[src/rtl/watchdog_pkg.sv]
// Shared FSM definitions for the square / square-root blocks.
// The state encoding is common so both blocks decode identically.
package watchdog_pkg;

  typedef enum logic [2:0] {
    IDLE = 3'd0,
    RUN  = 3'd1,
    FIN  = 3'd2
  } fsm_state_e;

endpackage

[src/rtl/cordic_square_if.sv]
// Request/response bundle for cordic_square.
// The master drives the operands and start; the slave returns the result.
interface cordic_square_if #(
  parameter int IN_WIDTH  = 16,
  parameter int OUT_WIDTH = 2 * IN_WIDTH
);

  logic                        start;
  logic        [IN_WIDTH-1:0]  y_in;
  logic signed [OUT_WIDTH-1:0] x_ref;
  logic        [OUT_WIDTH-1:0] sq_out;
  logic                        done;
  logic                        busy;
  logic                        check_ok;

  modport master (
    output start, y_in, x_ref,
    input  sq_out, done, busy, check_ok
  );

  modport slave (
    input  start, y_in, x_ref,
    output sq_out, done, busy, check_ok
  );

endinterface

[src/rtl/cordic_square_bound_check.sv]
// sq_bound_check: combinational test that x_ref lies in [sq, sq + 2*y + 1).
// A negative reference only passes for a zero root, mirroring how the
// square-root block reports negative radicands. One extra bit of headroom
// keeps sq + 2*y + 1 from wrapping at the largest root.
module sq_bound_check #(
  parameter int IN_WIDTH  = 16,
  parameter int OUT_WIDTH = 2 * IN_WIDTH
) (
  input  logic        [OUT_WIDTH-1:0] sq,
  input  logic        [IN_WIDTH-1:0]  y,
  input  logic signed [OUT_WIDTH-1:0] x_ref,
  output logic                        ok
);

  logic [OUT_WIDTH:0] sq_ext;
  logic [OUT_WIDTH:0] x_ext;
  logic [OUT_WIDTH:0] hi_ext;

  // Widen operands and evaluate the half-open bound.
  always_comb begin
    sq_ext = {1'b0, sq};
    x_ext  = {1'b0, x_ref};
    hi_ext = sq_ext + ((OUT_WIDTH + 1)'(y) << 1) + (OUT_WIDTH + 1)'(1);
    if (x_ref[OUT_WIDTH-1]) begin
      ok = (y == '0);
    end else begin
      ok = (x_ext >= sq_ext) && (x_ext < hi_ext);
    end
  end

endmodule

[src/rtl/cordic_square.sv]
// cordic_square: iterative shift-and-add squarer.
// One multiplier bit is consumed per RUN cycle, so the latency is fixed at
// IN_WIDTH RUN cycles plus one FIN cycle regardless of the operand.
// Optional feature: define CORDIC_SQUARE_CHECK_EN to add the root-bound
// check (check_ok); without it check_ok is tied low and x_ref is ignored.
module cordic_square
  import watchdog_pkg::*;
#(
  parameter int IN_WIDTH  = 16,
  parameter int OUT_WIDTH = 2 * IN_WIDTH
) (
  input  logic            clk,
  input  logic            rst_n,
  cordic_square_if.slave  bus
);

  localparam int CNT_W = $clog2(IN_WIDTH + 1);

  fsm_state_e state_q, state_d;

  logic [IN_WIDTH-1:0]  mplier_q, mplier_d;
  logic [OUT_WIDTH-1:0] mcand_q,  mcand_d;
  logic [OUT_WIDTH-1:0] acc_q,    acc_d;
  logic [CNT_W-1:0]     cnt_q,    cnt_d;

  logic accept;
  logic last_run;

  assign accept   = (state_q == IDLE) && bus.start;
  assign last_run = (state_q == RUN) && (cnt_q == CNT_W'(1));

  // State register.
  always_ff @(posedge clk or negedge rst_n) begin
    if (!rst_n) begin
      state_q <= IDLE;
    end else begin
      state_q <= state_d;
    end
  end

  // Next-state: start only matters in IDLE; FIN always returns to IDLE.
  always_comb begin
    state_d = state_q;
    case (state_q)
      IDLE:    if (bus.start) state_d = RUN;
      RUN:     if (cnt_q == CNT_W'(1)) state_d = FIN;
      FIN:     state_d = IDLE;
      default: state_d = IDLE;
    endcase
  end

  // FSM outputs: done is the single FIN cycle, busy covers RUN and FIN.
  always_comb begin
    bus.done = (state_q == FIN);
    bus.busy = (state_q != IDLE);
  end

  // Datapath next values: load on accept, one add/shift step per RUN cycle.
  always_comb begin
    mplier_d = mplier_q;
    mcand_d  = mcand_q;
    acc_d    = acc_q;
    cnt_d    = cnt_q;
    if (accept) begin
      mplier_d = bus.y_in;
      mcand_d  = OUT_WIDTH'(bus.y_in);
      acc_d    = '0;
      cnt_d    = CNT_W'(IN_WIDTH);
    end else if (state_q == RUN) begin
      if (mplier_q[0]) begin
        acc_d = acc_q + mcand_q;
      end
      mcand_d  = mcand_q << 1;
      mplier_d = mplier_q >> 1;
      cnt_d    = cnt_q - CNT_W'(1);
    end
  end

  // Datapath registers; the accumulator doubles as the held result.
  always_ff @(posedge clk or negedge rst_n) begin
    if (!rst_n) begin
      mplier_q <= '0;
      mcand_q  <= '0;
      acc_q    <= '0;
      cnt_q    <= '0;
    end else begin
      mplier_q <= mplier_d;
      mcand_q  <= mcand_d;
      acc_q    <= acc_d;
      cnt_q    <= cnt_d;
    end
  end

  assign bus.sq_out = acc_q;

`ifdef CORDIC_SQUARE_CHECK_EN
  logic        [IN_WIDTH-1:0]  y_q,    y_d;
  logic signed [OUT_WIDTH-1:0] xref_q, xref_d;
  logic                        chk_q,  chk_d;
  logic                        bound_ok;

  // The final square is acc_d on the last RUN cycle, so the verdict is
  // registered on the same edge that enters FIN and is valid with done.
  sq_bound_check #(
    .IN_WIDTH  (IN_WIDTH),
    .OUT_WIDTH (OUT_WIDTH)
  ) u_bound (
    .sq    (acc_d),
    .y     (y_q),
    .x_ref (xref_q),
    .ok    (bound_ok)
  );

  // Check operands latch on accept; the verdict clears on accept and holds after FIN.
  always_comb begin
    y_d    = y_q;
    xref_d = xref_q;
    chk_d  = chk_q;
    if (accept) begin
      y_d    = bus.y_in;
      xref_d = bus.x_ref;
      chk_d  = 1'b0;
    end else if (last_run) begin
      chk_d  = bound_ok;
    end
  end

  // Check registers.
  always_ff @(posedge clk or negedge rst_n) begin
    if (!rst_n) begin
      y_q    <= '0;
      xref_q <= '0;
      chk_q  <= 1'b0;
    end else begin
      y_q    <= y_d;
      xref_q <= xref_d;
      chk_q  <= chk_d;
    end
  end

  assign bus.check_ok = chk_q;
`else
  assign bus.check_ok = 1'b0;
`endif

endmodule

[src/flat_wrapper.sv]
// flat-port wrapper written by rule: the top's interface ports become plain ports
module cordic_square_flat import watchdog_pkg::*;
#(
  parameter int IN_WIDTH  = 16,
  parameter int OUT_WIDTH = 2 * IN_WIDTH
)
  (clk, rst_n, bus_start, bus_y_in, bus_x_ref, bus_sq_out, bus_done, bus_busy, bus_check_ok);
  cordic_square_if #(.IN_WIDTH(IN_WIDTH), .OUT_WIDTH(OUT_WIDTH)) bus_i ();
  input  logic clk;
  input  logic rst_n;
  input wire logic [$bits(bus_i.start)-1:0] bus_start;
  input wire logic [$bits(bus_i.y_in)-1:0] bus_y_in;
  input wire logic [$bits(bus_i.x_ref)-1:0] bus_x_ref;
  output wire logic [$bits(bus_i.sq_out)-1:0] bus_sq_out;
  output wire logic [$bits(bus_i.done)-1:0] bus_done;
  output wire logic [$bits(bus_i.busy)-1:0] bus_busy;
  output wire logic [$bits(bus_i.check_ok)-1:0] bus_check_ok;
  assign bus_i.start = bus_start;
  assign bus_i.y_in = bus_y_in;
  assign bus_i.x_ref = bus_x_ref;
  assign bus_sq_out = bus_i.sq_out;
  assign bus_done = bus_i.done;
  assign bus_busy = bus_i.busy;
  assign bus_check_ok = bus_i.check_ok;
  cordic_square #(.IN_WIDTH(IN_WIDTH), .OUT_WIDTH(OUT_WIDTH)) u_core (.clk(clk), .rst_n(rst_n), .bus(bus_i));
endmodule
[config.mk]
export PLATFORM = asap7
export DESIGN_NAME = cordic_square_flat
export DESIGN_NICKNAME = d
export VERILOG_FILES = /design/src/rtl/watchdog_pkg.sv /design/src/rtl/cordic_square_if.sv /design/src/rtl/cordic_square_bound_check.sv /design/src/rtl/cordic_square.sv /design/src/flat_wrapper.sv
export SDC_FILE = /design/constraint.sdc
export NUM_CORES = 1
export LEC_CHECK = 0
export BUFFER_PORTS_ARGS = -buffer_cell BUFx4_ASAP7_75t_R
export CORE_UTILIZATION = 55
export CORNER = BC
export DETAILED_ROUTE_END_ITERATION = 12
export GPL_TIMING_DRIVEN = 0
export PLACE_DENSITY = 0.82
export RECOVER_POWER = 25
export SLEW_MARGIN = 20
export SYNTH_ARGS = -nofsm -noshare
export SYNTH_HDL_FRONTEND = slang
export SYNTH_SLANG_ARGS = --single-unit
[constraint.sdc]
# times in ps, capacitances in fF
create_clock -name clk -period 340 [get_ports clk]
set_clock_uncertainty 10 [all_clocks]
set_input_delay 34 -clock clk [delete_from_list [all_inputs] [get_ports clk]]
set_output_delay 34 -clock clk [all_outputs]
set_load 2 [all_outputs]
=== After elaboration in Yosys (flattened, before gate mapping) ===
Index checks and enable logic that the tools add are counted.

* Add/subtract/negate cells: 2
* $mul: 0
* Div/mod/pow operators: 0
* $lt $le $gt $ge: 0
* Equality and inequality tests: 5
* Shift-type cells: 0
* Muxes and demuxes: 12
* Bitwise gates (word level): 0
* Reduce and logical (&&, ||, !) cells: 7

{| class="wikitable"
|+ Operators with widths
! cell !! count
|-
| $mux W32 || 5
|-
| $add A32 B32 Y32 || 1
|-
| $mux W16 || 2
|-
| $mux W5 || 2
|-
| $mux W3 || 2
|-
| $pmux W3 S2 || 1
|-
| $eq A5 B1 Y1 const B || 1
|-
| $sub A5 B1 Y5 const B || 1
|-
| $reduce_and A2 Y1 || 2
|-
| $reduce_bool A2 Y1 || 2
|-
| $eq A3 B1 Y1 const B || 1
|-
| $eq A3 B2 Y1 const B || 1
|-
| $logic_not A3 Y1 || 1
|-
| $reduce_bool A3 Y1 || 1
|-
| $ne A2 B1 Y1 const B || 1
|-
| $ne A2 B2 Y1 const B || 1
|-
| $logic_and A1 B1 Y1 || 1
|}

* Register bits: 88
* Latch bits: 0
* Bits in writable memories: 0
* Bits in read-only memories: 0
* Bits of input ports: 51
* Output and inout bits: 35
* Word-level logic and storage cells: 31
* Memories: 0

=== Longest topological paths before layout ===
Gate-level depths: netlist of run 1.

* Depth after elaboration: 4
* Depth in mapped cells: 10
* Mapped depth without buffers: 10

=== Least setup slack after synthesis of run 1 ===
OpenSTA, ideal clock, no wires.

* Path kind: register to register
* From: register u_core.acc_q[1], in the netlist u_core.bus.sq_out[1]
* To: register u_core.acc_q[28], in the netlist u_core.bus.sq_out[28]
* Library setup time: 5.7 ps
* Arrival time: 283.5 ps
* Data required time: 324.3 ps
* Setup slack: 40.8 ps
* Stages on the path, launching flop included: 11
* Buffers on the path: 0
* Period minus slack after synthesis: 299.2 ps
* Path through: DFFASRHQNx1 -> INVx1 -> FAx1 -> MAJx2 -> OA211x2 -> OR3x1 -> OA211x2 -> OR4x1 -> AND3x2 -> OA211x2 -> AO221x2

* Word-level cells in the longest chain between the ends: 4

{| class="wikitable"
|+ Ends and longest elaborated chain
! item !! RTL line !! RTL
|-
| from (decl) || cordic_square.sv:23 || <nowiki>logic [OUT_WIDTH-1:0] acc_q, acc_d;</nowiki>
|-
| from (signal assigned) || cordic_square.sv:84 || <nowiki>acc_q <= '0;</nowiki>
|-
| from (signal assigned) || cordic_square.sv:89 || <nowiki>acc_q <= acc_d;</nowiki>
|-
| $add A32 B32 Y32 || cordic_square.sv:71 || <nowiki>acc_d = acc_q + mcand_q;</nowiki>
|-
| $mux W32 || cordic_square.sv:70 || <nowiki>if (mplier_q[0]) begin</nowiki>
|-
| $mux W32 || cordic_square.sv:69 || <nowiki>end else if (state_q == RUN) begin</nowiki>
|-
| $mux W32 || cordic_square.sv:64 || <nowiki>if (accept) begin</nowiki>
|}

Every way passes these cells. The select of a mux whose other input is x is not followed.
A chain may end at the register's enable or synchronous reset.

=== Final worst setup path of run 1 ===
Ends and elaborated chain as after synthesis.

==> flow_metrics.tcl, run 1 <==
set metrics [dict create \
    hp-start "bus_y_in[13]" \
    outcome "finished clean" \
    io_pins 86 \
    path_class "flop to flop" \
    m3WireLength_microns 1100 \
    place_congestion 0.600 \
    dp_hpwl_microns 1560 \
    cts_tree "done" \
    wl_m4_microns 206 \
    yosys_most_used_dff "DFFASRHQNx1" \
    via_per_inst 7.30 \
    die-area_sq_um 235 \
    fp.coreArea_sq_um 176 \
    synth_warnings 1 \
    cts_resized 0 \
    syn_avg_cell_area_sq_um 0.133 \
    dp.cells 973 \
    slew_violations 0 \
    cts_sinks 87 \
    die_x_microns 15.3 \
    p_leak_nw 63.5 \
    fin_nets 959 \
    arrival_ps 353 \
    insertion_delay_ps 51 \
    gr-total-overflow 0 \
    ir_worst_vdd_v 0.00677 \
    ctsRootBufferMaster "BUFx4" \
    cp-start-kind "flop" \
    wl_m2_microns 710 \
    setup_viol 0 \
    postSynthCellCount 737 \
    fin_cells 1010 \
    synth_area_sq_um 97.9 \
    grt_pass1_vias 6712 \
    dpl_worst_slack_ps 28.7 \
    timing.rr.start "u_core.bus.sq_out[1]" \
    cts_buffers 9 \
    die_h_microns 15.3 \
    tightest_slew_ps 310 \
    r2r_setup_slack_ps 24 \
    fillers 962 \
    std_cell_rows 49 \
    reg2regPathDepth 10 \
    cp-end-kind "flop" \
    htreeDepth 3 \
    drc 0 \
    drtAntennaViolNets 0 \
    hold_path_depth 3 \
    period_minus_slack_ps 316 \
    setup_ws_ps 23.7 \
    cts.clk_slew.worst_paths_ps 23 \
    io_buffers 52 \
    final_cell_mix "DFFASRHQNx1 (87), TIEHIx1 (87), BUFx2 (71)" \
    cap_viol_max_count 0 \
    ys_seq_area_frac 0.337 \
    power_density_nw_per_um2 28700 \
    routed_wl_microns 2060 \
    crit_fanout 4 \
    clock.fmax_ghz 3.16 \
    yosysUniqueCellTypes 42 \
    timing.rr.end "u_core.bus.sq_out[28]" \
    postLayoutCoreUtil 0.647 \
    grt_start_max_net_pins 88 \
    num_antenna_cells 0 \
    first_pass_iters 4 \
    drive_gt1_frac 0.386 \
    synth_seq_cells 87 \
    total_power_mw 3.26 \
    syn2layout_area_growth_pct 16.0 \
    hold_class "input pin to flop" \
    tns_ps 0 \
    ys_async_sr_fraction 1.00 \
    cp_data_required_time_ps 376 \
    hold_end "u_core.mplier_q[13]" \
    final_hold_viol_count 0 \
    crit_start "u_core.bus.sq_out[1]" \
    drtIter0Drc 170 \
    grt_first_pass_wirelength_microns 3270 \
    clock_path_buffers 2 \
    rsz0062_at_grt "false" \
    wl_per_cell_microns 2.04 \
    start_util 0.557 \
    timing.final.crit_share 0.930 \
    register_area_sq_um 33.0 \
    slew_headroom 0.0315 \
    grtUsageTotal 0.110 \
    multi_input_area_sq_um 57.7 \
    route.vias.total 7368 \
]
## per-stage QoR
step / cell area [sq um] / hold slack (ps)
2_1_floorplan: 102 / 7.10
3_3_place_gp: 110 / 33.8
3_5_place_dp: 110 / 33.7
4_1_cts: 113 / 0.512
5_1_grt: 114 / 0.316
6_report: 114 / 2.17
## repair_timing
action | 4_1_cts | 5_1_grt
setup buffers | 0 | 0
endpoints found under the hold margin | 17 | 9
hold buffers | 16 | 5
## where the power goes
part           switching [mW]  internal (mW)
Combinational            1.14           1.10
Sequential              0.157          0.599
Clock                   0.151          0.109
Total                    1.45           1.81
## Yosys cell counts, types with 3 or more instances
library cell   n  share of area
AND2x2        26          0.023
AND3x1        31          0.028
AND4x1         9         0.0094
AO21x1        69          0.062
AO221x1        4         0.0060
AO22x1         5         0.0067
AO32x1        16          0.019
AOI211x1       3         0.0054
AOI21x1        5         0.0060
BUFx2         49          0.036
DFFASRHQNx1   87           0.34
INVx1         68          0.030
MAJx2         20          0.027
NAND2x1       53          0.047
NOR2x1        21          0.019
NOR3x1         4         0.0066
OA211x2       27          0.032
OA21x2        35          0.036
OA222x2        3         0.0054
OAI21x1       52          0.062
OAI22x1        8          0.012
OR2x2         29          0.026
OR3x1         30          0.027
OR4x1          3         0.0031
XNOR2x2       26          0.043
XOR2x2        34          0.056
## state kept, by name (all words and copies together) (netlist names)
signal / cells
u_core.mcand_q: 32
u_core.cnt_q: 5
u_core.mplier_q: 16
u_core.state_q: 2
u_core.bus.sq_out: 32
## per-layer routing
layer  vias to the layer above  track usage  share of wire
M1                        2792            -              -
M2                        4104        0.248           0.35
M3                         431        0.241           0.54
M4                          39       0.0184           0.10
M5                           2       0.0237          0.019
M6                           0            0              0
M7                           -            0              0
## cell type report
type | count | share of cell area
buffer | 54 | 0.0367
clock buffer | 11 | 0.0117
clock inverter | 5 | 0.00834
inverter | 68 | 0.0262
multi-input combinational | 526 | 0.508
sequential | 87 | 0.290
tap | 98 | 0.0252
tie | 88 | 0.0339
timing repair buffer | 73 | 0.0599
## cells by family (layout without fill, tap and decap cells)
group | count (synthesis) | after routing | synth area share
AO/OA/AOI/OAI | 236 | 236 | 0.270
XOR/XNOR | 60 | 60 | 0.0983
adder cells (fa/ha/maj) | 21 | 21 | 0.0289
buffers and inverters | 122 | 211 | 0.0730
flip-flops | 87 | 87 | 0.337
other | 2 | 88 | 0.000893
AND/OR/NAND/NOR | 209 | 209 | 0.192
## worst max path at each step
stage / to / slack, ps / cells past startpoint
after floorplan: u_core.bus.sq_out[28] / 41 / 10
after global placement: u_core.bus.sq_out[28] / 30 / 10
after detailed placement: u_core.bus.sq_out[28] / 29 / 10
after CTS: u_core.bus.sq_out[28] / 24 / 10
after global routing: u_core.bus.sq_out[28] / 17 / 10
final: u_core.bus.sq_out[28] / 24 / 10
## critical path: stages, from the launching register on
cell and delay, ps:
DFFASRHQNx1 53, INVx1 19, FAx1 22, MAJx2 26
OA211x2 26, OR3x1 27, OA211x2 29, OR4x1 33
AND3x2 19, OA211x2 22, AO221x2 25
No activity file was read; power rests on OpenSTA's default activity.
==> inputs of run 2 (changes only) <==
--- a/config.mk
+++ b/config.mk
@@ -5,7 +5,9 @@
 export SDC_FILE = /design/constraint.sdc
 export NUM_CORES = 1
 export LEC_CHECK = 0
+export ABC_AREA = 1
 export BUFFER_PORTS_ARGS = -buffer_cell BUFx4_ASAP7_75t_R
+export CORE_MARGIN = 2.5
 export CORE_UTILIZATION = 55
 export CORNER = BC
 export DETAILED_ROUTE_END_ITERATION = 12
==> run 2 against run 1 <==
Effect of this change:
- synthesized cell count increased by 9.0%
- final cell count grew 5.0%
- sequential cell count unchanged
- critical endpoint is now u_core.bus.sq_out[20]
- critical path depth increased by 1
- fmax increased by 17%
==> flow_metrics.tcl, run 2 <==
set metrics [dict create \
    outcome "finished clean" \
    cap_viol_max_count 0 \
    yosysUniqueCellTypes 33 \
    gr-total-overflow 0 \
    cts_buffers 9 \
    yosysMostFrequentCell "INVx1" \
    power_density_nw_per_um2 29400 \
    fin_cells 1061 \
    wl_m4_microns 251 \
    hold_class "input pin to flop" \
    place_congestion 0.577 \
    timing.final.crit_share 0.797 \
    synth_largest_area_cell "DFFASRHQNx1" \
    final_common_cell "INVx1" \
    start_util 0.571 \
    via_per_inst 6.87 \
    tns_ps 0 \
    dpl_worst_slack_ps 74.8 \
    crit_fanout 4 \
    cts_tree "done" \
    grt_first_pass_wirelength_microns 3300 \
    fp.coreArea_sq_um 180 \
    cp_top_family "flip-flops" \
    cp-start-kind "flop" \
    slowest_stage "DFFASRHQNx1" \
    postSynthCellCount 803 \
    route.vias.total 7285 \
    cts.clk_slew.worst_paths_ps 22 \
    slew_violations 0 \
    synth_warnings 1 \
    critPathMaxStageDelay_ps 58 \
    path_buf_inv 3 \
    period_minus_slack_ps 271 \
    synth_top_area_frac 0.321 \
    register_area_sq_um 33.0 \
    tightest_slew_ps 305 \
    synth_seq_cells 87 \
    die_x_microns 18.7 \
    clock.fmax_ghz 3.69 \
    dp_hpwl_microns 1740 \
    ctsRootBufferMaster "BUFx4" \
    yosys_most_used_dff "DFFASRHQNx1" \
    ys_async_sr_fraction 1.00 \
    cp_data_required_time_ps 367 \
    arrival_ps 298 \
    grtUsageTotal 0.0734 \
    htreeDepth 3 \
    die_h_microns 18.7 \
    path_class "flop to flop" \
    grt_pass1_vias 6642 \
    die-area_sq_um 349 \
    num_antenna_cells 0 \
    final_cell_mix "INVx1 (143), OAI21x1 (98), NAND2x1 (92)" \
    fin_nets 1010 \
    crit_chain "INVx1, FAx1, INVx1, NAND2x1, AOI21x1, NAND2x1, INVx1, OAI21x1, OAI21x1, AND2x2, OAI21x1" \
    ir_worst_vdd_v 0.00784 \
    clock_path_buffers 2 \
    hold_ws_ps 1.72 \
    m3WireLength_microns 1050 \
    grt_start_max_net_pins 88 \
    insertion_delay_ps 52 \
    io_pins 86 \
    wl_per_cell_microns 1.98 \
    drtIter0Drc 123 \
    p_leak_nw 61.3 \
    io_buffers 52 \
    final_hold_viol_count 0 \
    setup_viol 0 \
    fillers 976 \
    post-cts-setup-buffers 0 \
    wl_m2_microns 751 \
    std_cell_rows 49 \
    first_pass_iters 4 \
    drive_gt1_frac 0.219 \
    synth_area_sq_um 103 \
    ys_seq_area_frac 0.321 \
    synth.area.top_cells "DFFASRHQNx1 (32%), OAI21x1 (11%), NAND2x1 (7.8%), XOR2x2 (6.4%), NOR2x1 (6.1%)" \
    syn_avg_cell_area_sq_um 0.128 \
    drtAntennaViolNets 0 \
    routed_wl_microns 2100 \
    synth_commonest_cells "INVx1 (143), OAI21x1 (98), NAND2x1 (92)" \
    slew_headroom 0.0461 \
    drc 0 \
    setup_ws_ps 69.2 \
    cp-end-kind "flop" \
    cts_sinks 87 \
    dp.cells 1039 \
    syn2layout_area_growth_pct 14.1 \
    rsz0062_at_grt "false" \
    multi_input_area_sq_um 61.3 \
]
[run 2: final timing paths]
path	startpoint	end	slack [ps]	depth (start not counted)
min in group asynchronous	rst_n	u_core.bus.sq_out[6]	41	2
worst min-delay path	bus_y_in[12]	u_core.mplier_q[12]	2	4
worst max register to register	u_core.mcand_q[1]	u_core.bus.sq_out[20]	69	11
worst max-delay path	u_core.mcand_q[1]	u_core.bus.sq_out[20]	69	11
worst min register to register	u_core.cnt_q[3]	u_core.cnt_q[3]	29	1
max in group asynchronous	rst_n	u_core.mcand_q[14]	215	2
[run 2: cells by family (layout without fill, tap and decap cells)]
group	count (synthesis)	count (layout)	share of synthesized area
XOR/XNOR	60	60	0.0939
AO/OA/AOI/OAI	240	240	0.276
buffers and inverters	174	248	0.0821
flip-flops	87	87	0.321
other	2	88	0.000851
adder cells (fa/ha/maj)	6	6	0.00837
AND/OR/NAND/NOR	234	234	0.218
[run 2: per-stage QoR]
| stage | util | area, sq um | power [mW] |
|---|---|---|---|
| 3_3_place_gp | 0.637 | 115 | 3.16 |
| 4_1_cts | 0.650 | 117 | 3.45 |
| 3_5_place_dp | 0.637 | 115 | 3.18 |
| 2_1_floorplan | - | 107 | 2.84 |
| 6_report | 0.651 | 117 | 3.45 |
| 5_1_grt | 0.651 | 117 | 3.57 |
[run 2: what timing repair did]
action	4_1_cts	5_1_grt
hold buffers	2	4
gates resized for setup	0	0
endpoints found under the hold margin	4	4
[run 2: layout make-up]
type | instances | share of cell area
Clock inverter | 4 | 0.00510
Sequential cell | 87 | 0.281
Inverter | 149 | 0.0563
Tap cell | 98 | 0.0244
Multi-Input combinational cell | 540 | 0.522
Buffer | 25 | 0.0157
Timing Repair Buffer | 58 | 0.0487
Tie cell | 88 | 0.0328
Clock buffer | 12 | 0.0133
[run 2: routing by layer]
layer | global-route usage | share of wire | vias to the layer above
M7 | 0 | 0 | -
M6 | 0 | 0 | 0
M5 | 0.0144 | 0.024 | 0
M4 | 0.0247 | 0.12 | 46
M3 | 0.151 | 0.50 | 426
M2 | 0.165 | 0.36 | 3977
M1 | - | - | 2836
[run 2: tightest hold or removal path, cell delays in order]
cell	delay (ps)
BUFx4	15
AND3x1	13
INVx1	7
AOI22x1	7
[run 2: where the power goes]
group / internal, mW / switching (mW) / leakage (nW) / total [mW]
Sequential: 0.615 / 0.238 / 9.73 / 0.853
Clock: 0.125 / 0.146 / 1.60 / 0.271
Combinational: 1.01 / 1.32 / 50.0 / 2.32
